[src/rtl/uart_pkg.sv]
// Shared UART definitions: FSM states, frame configuration and parity helper.
package uart_pkg;

   typedef enum logic [2:0] {
      IDLE,
      START,
      DATA,
      PARITY,
      STOP
   } tx_state_t;

   // 00=5, 01=6, 10=7, 11=8 data bits per frame
   typedef logic [1:0] data_bits_t;

   typedef struct packed {
      data_bits_t data_bits;
      logic       parity_en;
      logic       parity_odd;
      logic       stop_bits;
   } tx_cfg_t;

   localparam logic UART_IDLE_LEVEL  = 1'b1;
   localparam logic UART_START_LEVEL = 1'b0;

   // XOR of the low nbits of data, inverted for odd parity
   function automatic logic parity_calc(input logic [31:0] data,
                                        input int unsigned nbits,
                                        input logic        odd);
      logic p;
      p = odd;
      for (int unsigned i = 0; i < 32; i++) begin
         if (i < nbits) p = p ^ data[i];
      end
      return p;
   endfunction

endpackage

[src/rtl/uart_transmitter.sv]
// UART transmitter: pops FWFT FIFO words and serialises them as start/data/parity/stop frames.
module uart_transmitter
   import uart_pkg::*;
#(
   parameter int unsigned DATA_WIDTH = 8,
   parameter int unsigned OVERSAMPLE = 16
) (
   input  logic                  clk_i,
   input  logic                  rst_n_i,
   input  logic                  tick_i,
   input  logic                  enable_i,
   input  logic [1:0]            data_bits_i,
   input  logic                  parity_en_i,
   input  logic                  parity_odd_i,
   input  logic                  stop_bits_i,
   input  logic                  fifo_empty_i,
   input  logic [DATA_WIDTH-1:0] fifo_rd_data_i,
   output logic                  fifo_read_o,
   output logic                  tx_o,
   output logic                  busy_o,
   output logic                  tx_done_o
);

   localparam int unsigned TW = (OVERSAMPLE > 2) ? $clog2(OVERSAMPLE) : 1;
   localparam logic [TW-1:0] TICK_MAX = TW'(OVERSAMPLE - 1);

   tx_state_t             state;
   tx_cfg_t               cfg;
   logic [DATA_WIDTH-1:0] shreg;
   logic [DATA_WIDTH-1:0] data_q;
   logic [TW-1:0]         tick_cnt;
   logic [2:0]            bit_cnt;
   logic [2:0]            last_bit;
   logic                  bit_end;

   assign fifo_read_o = (state == IDLE) && enable_i && !fifo_empty_i;
   assign bit_end     = tick_i && (tick_cnt == TICK_MAX);
   assign last_bit    = 3'd4 + {1'b0, cfg.data_bits};

   always_ff @(posedge clk_i or negedge rst_n_i) begin
      if (!rst_n_i) begin
         tick_cnt <= '0;
      end else if (fifo_read_o) begin
         tick_cnt <= '0;
      end else if (tick_i) begin
         tick_cnt <= (tick_cnt == TICK_MAX) ? '0 : tick_cnt + 1'b1;
      end
   end

   // tx_o is loaded with the level of the bit that starts on this edge,
   // so the shift happens one bit ahead of what is on the line.
   always_ff @(posedge clk_i or negedge rst_n_i) begin
      if (!rst_n_i) begin
         state     <= IDLE;
         tx_o      <= UART_IDLE_LEVEL;
         busy_o    <= 1'b0;
         tx_done_o <= 1'b0;
         bit_cnt   <= '0;
         shreg     <= '0;
         data_q    <= '0;
         cfg       <= '0;
      end else begin
         tx_done_o <= 1'b0;
         case (state)
            IDLE: begin
               tx_o <= UART_IDLE_LEVEL;
               if (fifo_read_o) begin
                  shreg  <= fifo_rd_data_i;
                  data_q <= fifo_rd_data_i;
                  cfg    <= '{data_bits:  data_bits_i,
                              parity_en:  parity_en_i,
                              parity_odd: parity_odd_i,
                              stop_bits:  stop_bits_i};
                  bit_cnt <= '0;
                  busy_o  <= 1'b1;
                  tx_o    <= UART_START_LEVEL;
                  state   <= START;
               end
            end
            START: begin
               if (bit_end) begin
                  tx_o    <= shreg[0];
                  shreg   <= shreg >> 1;
                  bit_cnt <= '0;
                  state   <= DATA;
               end
            end
            DATA: begin
               if (bit_end) begin
                  if (bit_cnt == last_bit) begin
                     bit_cnt <= '0;
                     if (cfg.parity_en) begin
                        tx_o  <= parity_calc(32'(data_q), 32'(last_bit) + 32'd1, cfg.parity_odd);
                        state <= PARITY;
                     end else begin
                        tx_o  <= UART_IDLE_LEVEL;
                        state <= STOP;
                     end
                  end else begin
                     tx_o    <= shreg[0];
                     shreg   <= shreg >> 1;
                     bit_cnt <= bit_cnt + 3'd1;
                  end
               end
            end
            PARITY: begin
               if (bit_end) begin
                  tx_o    <= UART_IDLE_LEVEL;
                  bit_cnt <= '0;
                  state   <= STOP;
               end
            end
            STOP: begin
               if (bit_end) begin
                  if (cfg.stop_bits && (bit_cnt == 3'd0)) begin
                     bit_cnt <= 3'd1;
                  end else begin
                     tx_done_o <= 1'b1;
                     busy_o    <= 1'b0;
                     state     <= IDLE;
                  end
               end
            end
            default: begin
               tx_o   <= UART_IDLE_LEVEL;
               busy_o <= 1'b0;
               state  <= IDLE;
            end
         endcase
      end
   end

endmodule
[config.mk]
export PLATFORM = asap7
export DESIGN_NAME = uart_transmitter
export DESIGN_NICKNAME = d
export VERILOG_FILES = /design/src/rtl/uart_pkg.sv /design/src/rtl/uart_transmitter.sv
export SDC_FILE = /design/constraint.sdc
export NUM_CORES = 1
export LEC_CHECK = 0
export BUFFER_PORTS_ARGS = -buffer_cell BUFx4_ASAP7_75t_R
export CORE_UTILIZATION = 41
export CORNER = WC
export CTS_BUF_LIST = BUFx8_ASAP7_75t_R
export DETAILED_ROUTE_END_ITERATION = 12
export HOLD_SLACK_MARGIN = 15.0
export PLACE_DENSITY = 0.66
export SLEW_MARGIN = 25
export SYNTH_ARGS = -nofsm -noshare
export SYNTH_HDL_FRONTEND = slang
export SYNTH_SLANG_ARGS = --single-unit
export TNS_END_PERCENT = 100
[constraint.sdc]
# times in ps, capacitances in fF
create_clock -name clk_i -period 470 [get_ports clk_i]
set_input_delay 70.5 -clock clk_i [delete_from_list [all_inputs] [get_ports clk_i]]
set_output_delay 70.5 -clock clk_i [all_outputs]
set_load 0.5 [all_outputs]
==> results of run 1 <==
==> critical path, stage by stage (launching register included) <==
cell and delay, ps:
DFFASRHQNx1 105, NAND2x2 30, OR4x2 94, INVx3 36
BUFx4 44
==> path summary, 6_finish.rpt <==
kind | startpoint | end | slack (ps) | depth (start not counted)
max reg2reg | state[2] | shreg[4] | 33 | 6
min | rst_n_i | data_q[2] | 25 | 1
min reg2reg | busy_o | busy_o | 83 | 1
max in group asynchronous | rst_n_i | tx_o | 377 | 1
min in group clk_i | data_bits_i[1] | cfg[4] | 43 | 2
max | state[0] | fifo_read_o | 22 | 4
==> state kept, by name, indices dropped and copies added, names as in the netlist <==
name,cells
shreg,8
tx_o,1
data_q,8
tick_cnt,4
bit_cnt,3
cfg,5
tx_done_o,1
state,3
busy_o,1
==> kinds of logic after synthesis <==
| logic type | after synthesis | synth area share |
|---|---|---|
| other | 1 | 0.00148 |
| DFF | 34 | 0.436 |
| xor gates and xnor gates | 12 | 0.0651 |
| AOI/OAI and AO/OA | 57 | 0.204 |
| buffers and inverters | 33 | 0.0932 |
| and+or+nand+nor | 64 | 0.201 |
==> timing repair <==
action,4_1_cts,5_1_grt
hold buffers,0,0
setup endpoints to repair,1,1
setup buffers,0,0
hold endpoints to repair,0,0
gates resized for setup,1,2
==> layer usage <==
metal / track usage / vias to the layer above / wire length (um)
M6: 0 / 0 / 0
M7: 0 / - / 0
M5: 0.0210 / 0 / 16
M1: - / 756 / -
M4: 0.0202 / 16 / 30
M3: 0.116 / 72 / 244
M2: 0.123 / 1047 / 195
==> cell usage in the layout, fill, tap and decap left out, types with 2 or more instances in the layout <==
| cell type | netlist | layout |
|---|---|---|
| AOI21x1 | 5 | 5 |
| AND2x2 | 6 | 6 |
| NOR2x1 | 21 | 21 |
| OR4x2 | 1 | 2 |
| OA211x2 | 2 | 2 |
| OR4x1 | 5 | 4 |
| AOI211x1 | 2 | 2 |
| XOR2x2 | 3 | 3 |
| INVx2 | 1 | 2 |
| BUFx2 | 2 | 10 |
| OR2x2 | 3 | 3 |
| DFFASRHQNx1 | 34 | 34 |
| AND3x1 | 4 | 4 |
| NAND2x1 | 11 | 11 |
| AO21x1 | 26 | 26 |
| XNOR2x2 | 9 | 9 |
| OR3x1 | 7 | 7 |
| AO221x1 | 2 | 2 |
| OA21x2 | 12 | 12 |
| BUFx4 | 0 | 21 |
| INVx1 | 19 | 18 |
| OAI21x1 | 4 | 4 |
| TIEHIx1 | 1 | 34 |
| BUFx8 | 0 | 5 |
==> metrics by stage <==
step | cells | setup WS [ps]
after floorplan | 234 | 35.0
after global placement | 316 | 38.9
after detailed placement | 316 | 39.1
after CTS | 324 | 2.84
after global routing | 324 | 10.3
final | 324 | 22.2
==> power breakdown <==
group	internal (W)	leakage [nW]	switching [W]
Combinational	0.000126	231	0.0000876
Sequential	0.000108	79.1	0.0000293
Clock	0.0000306	20.4	0.0000260
==> final cells by class <==
class                           instances  share of cell area
Clock buffer                            5              0.0249
Sequential cell                        34               0.366
Clock inverter                          3             0.00704
Tap cell                               62              0.0514
Inverter                               20              0.0261
Tie cell                               34              0.0423
Timing Repair Buffer                   33              0.0874
Multi-Input combinational cell        133               0.395
==> results.json, run 1 <==
{
  "synth_top_area_frac": 0.436,
  "drt-total-wl_um": 487,
  "grt_pass1_wl_um": 815,
  "grt_pass1_vias": 1838,
  "period_needed_ps": 448,
  "ir_drop_uv": 2990,
  "leakagePower_nw": 331,
  "rows": 31,
  "coreArea_um2": 70.5,
  "insertion_delay_ps": 68,
  "fillCellCount": 359,
  "finalPower_w": 0.000408,
  "worstMarginPinSlew_ps": 123,
  "criticalPathCategory": "reg2out",
  "drive_gt1_frac": 0.328,
  "io_pins": 22,
  "syn_inst": 201,
  "seq_area_um2": 12.9,
  "multiInputGateArea_um2": 13.9,
  "postLayoutCoreUtil": 0.499,
  "run_status": "completed",
  "yosysWarnings": 1,
  "worstPathArrival_ps": 377,
  "drtIter0Drc": 45,
  "avgRoutedWirePerCell_um": 1.50,
  "dieArea_um2": 110,
  "hp-class": "in2async",
  "die_w_um": 10.5,
  "pwr_density_cell_nw_per_um2": 11600,
  "synth_area_um2": 29.6,
  "fin_hold_ws_ps": 25.4,
  "synth_seq_cells": 34,
  "hold_violations": 0,
  "clock-sinks": 34,
  "root_buffer": "BUFx8",
  "worstSetupEndpointType": "output port",
  "cts_max_level": 2,
  "rsz0062_at_grt": "no",
  "dp_hpwl_um": 375,
  "gp_congestion": 0.543,
  "finalCritPeriodShare": 0.953,
  "tns_ps": 0,
  "initial_core_util": 0.419,
  "ys_top_cells_by_count": "34 x DFFASRHQNx1, 26 x AO21x1, 21 x NOR2x1",
  "synth_top_cell_by_area": "DFFASRHQNx1",
  "critPathRequiredTime_ps": 400,
  "cp-start-kind": "flip-flop",
  "maxCapViolCount": 0,
  "grt_start_max_net_pins": 35,
  "final-max-slew-violation-count": 0,
  "finalClockSkew_ps": 4.35,
  "netlist_top_cells_area": "DFFASRHQNx1 44%, AO21x1 7.7%, NOR2x1 6.2%, XNOR2x2 4.9%, OA21x2 4.1%",
  "avgSynthCellArea_um2": 0.147,
  "slew_headroom": 0.617,
  "grt_overflow": 0,
  "synthArstFlopShare": 1.00,
  "cts_buffers": 5,
  "layout.nets": 279,
  "fin_area_um2": 35.2,
  "grtUsageTotal": 0.0573,
  "critPathMaxFanout": 10,
  "yosysUniqueCellTypes": 35,
  "cts_tree": "built",
  "vias": 1891,
  "fmax_ghz": 2.23,
  "clk_path_buf_depth": 2,
  "post-route-drc-count": 0,
  "postRouteAntennaNets": 0,
  "post_drt_via_cell_ratio": 5.84,
  "antenna_cells": 0,
  "clk_pin_slew_ps": 25,
  "post-synth-top-count-cell": "DFFASRHQNx1",
  "drt-pass1-iter-count": 4,
  "ys_seq_area_frac": 0.436,
  "placed_area_um2": 34.0,
  "die_h_um": 10.5,
  "finalSetupViolCount": 0,
  "port_buffers": 21,
  "syn_to_final_growth_pct": 19.0,
  "synthFlopType": "DFFASRHQNx1"
}
Power figures use the tool's default switching activity.
==> inputs of run 2 (changes only) <==
Settings changed: CELL_PAD_IN_SITES_DETAIL_PLACEMENT set to 1, CELL_PAD_IN_SITES_GLOBAL_PLACEMENT set to 1, PLACE_DENSITY 0.66 to 0.76.
==> results.json, run 2 (same netlist as run 1, synthesis figures left out) <==
{
  "worstMarginPinSlew_ps": 126,
  "dieArea_um2": 110,
  "critPathRequiredTime_ps": 400,
  "top_regs": "data_q: 8 flops, shreg: 8 flops, cfg: 5 flops",
  "finalSetupViolCount": 0,
  "die_h_um": 10.5,
  "avgRoutedWirePerCell_um": 1.67,
  "rsz0062_at_grt": "no",
  "grtUsageTotal": 0.0630,
  "post-route-drc-count": 0,
  "antenna_cells": 0,
  "cts_tree": "built",
  "grt_overflow": 0,
  "postRouteAntennaNets": 0,
  "clk_pin_slew_ps": 22,
  "insertion_delay_ps": 66,
  "finalPower_w": 0.000410,
  "layout.nets": 276,
  "grt_start_max_net_pins": 35,
  "die_w_um": 10.5,
  "grt_pass1_vias": 1961,
  "worstSetupEndpointType": "output port",
  "startpoint": "state[0]",
  "period_needed_ps": 453,
  "criticalPathCategory": "reg2out",
  "post_drt_via_cell_ratio": 6.05,
  "critPathMaxFanout": 9,
  "worstPathArrival_ps": 383,
  "leakagePower_nw": 329,
  "cts_buffers": 5,
  "root_buffer": "BUFx8",
  "hold_violations": 0,
  "r2r-start": "tick_cnt[1]",
  "wl_m2_um": 205,
  "dp_hpwl_um": 406,
  "drtIter0Drc": 5,
  "run_status": "completed",
  "finalClockSkew_ps": 3.29,
  "drive_gt1_frac": 0.317,
  "hp-class": "in2async",
  "pwr_density_cell_nw_per_um2": 11700,
  "gp_congestion": 0.537,
  "cp-start-kind": "flip-flop",
  "hold_buffers": 0,
  "route.m4.wl_um": 29,
  "rrSetupSlack_ps": 35,
  "fmax_ghz": 2.21,
  "final-max-slew-violation-count": 0,
  "tns_ps": 0,
  "drt-total-wl_um": 536,
  "cts_max_level": 2,
  "io_pins": 22,
  "clock-sinks": 34,
  "grt_pass1_wl_um": 886,
  "vias": 1941,
  "finalCritPeriodShare": 0.965,
  "drt-pass1-iter-count": 2,
  "coreArea_um2": 70.5,
  "layout_common_cells": "34 x DFFASRHQNx1, 34 x TIEHIx1, 26 x AO21x1, 21 x NOR2x1, 21 x BUFx4",
  "ir_drop_uv": 2360,
  "port_buffers": 21,
  "maxCapViolCount": 0,
  "rows": 31,
  "dr_wl_m3_um": 283,
  "initial_core_util": 0.419,
  "slew_headroom": 0.606,
  "clk_path_buf_depth": 2,
  "syn_to_final_growth_pct": 18.6
}
==> run 2: cell count changes in the layout (fill, tap and decap cells not counted) <==
cell,before,now
BUFx6f,0,1
INVx4,1,0
INVx1,18,19
BUFx2,10,6
INVx5,1,0
BUFx8,5,6
==> run 2: what timing repair did <==
item                       CTS  global route
resized for setup            1             2
setup buffers                0             0
setup endpoints to repair    1             1
==> run 2: worst max-delay path, stage by stage (launching register included) <==
cell         delay (ps)
DFFASRHQNx1         106
NAND2x2              31
OR4x2                96
INVx3                36
BUFx4                45
==> run 2: per-stage QoR <==
| stage | utilization | cell area, um^2 | hold slack (ps) | setup slack [ps] | std cells |
|---|---|---|---|---|---|
| after floorplan | - | 31.0 | 27.7 | 35.0 | 234 |
| after global placement | 0.481 | 33.9 | 83.2 | 37.9 | 313 |
| after detailed placement | 0.481 | 33.9 | 83.5 | 37.6 | 313 |
| after CTS | 0.497 | 35.1 | 29.0 | 1.48 | 321 |
| after global routing | 0.498 | 35.1 | 30.3 | 7.23 | 321 |
| final | 0.498 | 35.1 | 27.1 | 16.6 | 321 |
==> run 2: area by class of cell <==
class / instances / area, um^2
Clock buffer: 6 / 1.05
Clock inverter: 2 / 0.102
Fill cell: 468 / 35.4
Inverter: 20 / 0.919
Multi-Input combinational cell: 133 / 13.9
Sequential cell: 34 / 12.9
Tap cell: 62 / 1.81
Tie cell: 34 / 1.49
Timing Repair Buffer: 30 / 2.93
==> run 2: final timing paths <==
path | end | depth (start not counted)
worst max-delay path | fifo_read_o | 4
worst min-delay path | shreg[2] | 1
worst max register to register | shreg[7] | 6
worst min register to register | busy_o | 1
max in group asynchronous | tx_o | 1
min in group clk_i | cfg[1] | 2
==> run 2: power by group <==
group	leakage (nW)	internal [W]	total (W)	switching [W]
sequential	79.1	0.000108	0.000137	0.0000295
clock	20.9	0.0000346	0.0000581	0.0000236
combinational	229	0.000126	0.000214	0.0000882
total	329	0.000268	0.000410	0.000141
==> run 2: layer usage <==
layer / share of wire / track usage / vias up
M1: - / - / 750
M2: 0.38 / 0.124 / 1102
M3: 0.53 / 0.138 / 70
M4: 0.054 / 0.0235 / 19
M5: 0.035 / 0.0203 / 0
M6: 0 / 0 / 0
M7: 0 / 0 / -
==> inputs of run 3 (changes only) <==
Settings changed: RECOVER_POWER set to 25.
==> results.json, run 3 (same netlist as run 1, synthesis figures left out) <==
{
  "avgRoutedWirePerCell_um": 1.67,
  "hold_path_depth": 2,
  "finalPower_w": 0.000410,
  "cts_buffers": 5,
  "tns_ps": 0,
  "rsz0062_at_grt": "no",
  "worstSetupEndpointType": "output port",
  "die_h_um": 10.5,
  "post_drt_via_cell_ratio": 6.05,
  "slowest_stage": "DFFASRHQNx1",
  "drive_gt1_frac": 0.317,
  "grt_pass1_wl_um": 886,
  "dr.max_layer_used": "M5",
  "timing.final.ws_setup_ps": 16.6,
  "period_needed_ps": 453,
  "layout.nets": 276,
  "cpPeakStageDelay_ps": 106,
  "grt_start_max_net_pins": 35,
  "drt-total-wl_um": 536,
  "rrSetupSlack_ps": 35,
  "fmax_ghz": 2.21,
  "finalClockSkew_ps": 3.29,
  "hold_violations": 0,
  "wl_m2_um": 205,
  "slew_headroom": 0.268,
  "grt_overflow": 0,
  "post-route-drc-count": 0,
  "layout_common_cells": "34 x DFFASRHQNx1, 34 x TIEHIx1, 26 x AO21x1, 21 x NOR2x1, 20 x BUFx4",
  "crit_chain": "NAND2x2, OR4x2, INVx3, BUFx4",
  "dr_wl_m3_um": 283,
  "dieArea_um2": 110,
  "initial_core_util": 0.419,
  "post-cts-setup-buffers": 0,
  "leakagePower_nw": 328,
  "clock-sinks": 34,
  "gp_congestion": 0.537,
  "worstMarginPinSlew_ps": 234,
  "maxCapViolCount": 0,
  "vias": 1941,
  "root_buffer": "BUFx8",
  "clk_pin_slew_ps": 22,
  "criticalPathCategory": "reg2out",
  "pwr_density_cell_nw_per_um2": 11700,
  "dp_hpwl_um": 406,
  "fin_hold_ws_ps": 45.4,
  "finalCritPeriodShare": 0.965,
  "finalSetupViolCount": 0,
  "postRouteAntennaNets": 0,
  "cts_tree": "built",
  "drtIter0Drc": 5,
  "io_pins": 22,
  "ir_drop_uv": 2360,
  "antenna_cells": 0,
  "syn_to_final_growth_pct": 18.5,
  "insertion_delay_ps": 66,
  "dp.cells": 313,
  "top_regs": "data_q: 8 flops, shreg: 8 flops, cfg: 5 flops",
  "final-max-slew-violation-count": 0,
  "die_w_um": 10.5,
  "hp-class": "in2reg",
  "coreArea_um2": 70.5,
  "grtUsageTotal": 0.0630,
  "drt-pass1-iter-count": 2,
  "critPathRequiredTime_ps": 400,
  "place_ws_ps": 37.6,
  "cp-start-kind": "flip-flop",
  "grt_pass1_vias": 1961,
  "clk_path_buf_depth": 2,
  "route.m4.wl_um": 29,
  "run_status": "completed",
  "cts_max_level": 2,
  "rows": 31,
  "worstPathArrival_ps": 383,
  "final_cells": 321,
  "reg2reg_depth": 6,
  "critPathMaxFanout": 9,
  "port_buffers": 21
}
==> run 3: cell count changes in the layout (fill, tap and decap cells not counted) <==
cell	delta
BUFx4	-1
BUFx2	+1
==> run 3: layout make-up <==
type,instances,area (um^2)
clock buffer,6,1.05
sequential,34,12.9
multi-input combinational,133,13.9
inverter,20,0.919
fill,469,35.5
tap,62,1.81
timing repair buffer,30,2.90
clock inverter,2,0.102
tie,34,1.49
==> run 3: what timing repair did <==
action | 4_1_cts | 5_1_grt
setup endpoints to repair | 1 | 1
pin swaps | 0 | 0
resized for setup | 1 | 2
hold buffers | 0 | 0
==> run 3: power breakdown <==
group / internal [W] / switching [W]
logic: 0.000126 / 0.0000882
clock network: 0.0000346 / 0.0000236
registers: 0.000108 / 0.0000295
==> run 3: critical path, delay by kind of cell, from the launching register on <==
kind | cells | cell delay, ps
buffers and inverters | 2 | 81
AND/OR/NAND/NOR | 2 | 127
flip-flops | 1 | 106
==> run 3: stage by stage <==
step | util | instance area [um^2]
after global placement | 0.481 | 33.9
after detailed placement | 0.481 | 33.9
after floorplan | - | 31.0
after CTS | 0.497 | 35.1
final | 0.497 | 35.1
after global routing | 0.497 | 35.1
==> run 3: worst paths after layout <==
| check | start | endpoint |
|---|---|---|
| worst max-delay path | state[0] | fifo_read_o |
| worst min-delay path | parity_odd_i | cfg[1] |
| worst max register to register | tick_cnt[1] | shreg[7] |
| worst min register to register | busy_o | busy_o |
| max in group asynchronous | rst_n_i | tx_o |
| min in group asynchronous | rst_n_i | shreg[2] |
==> run 3: per-layer routing <==
layer,GRT usage,vias to the layer above
M1,-,750
M3,0.138,70
M2,0.124,1102
M4,0.0235,19
M7,0,-
M6,0,0
M5,0.0203,0
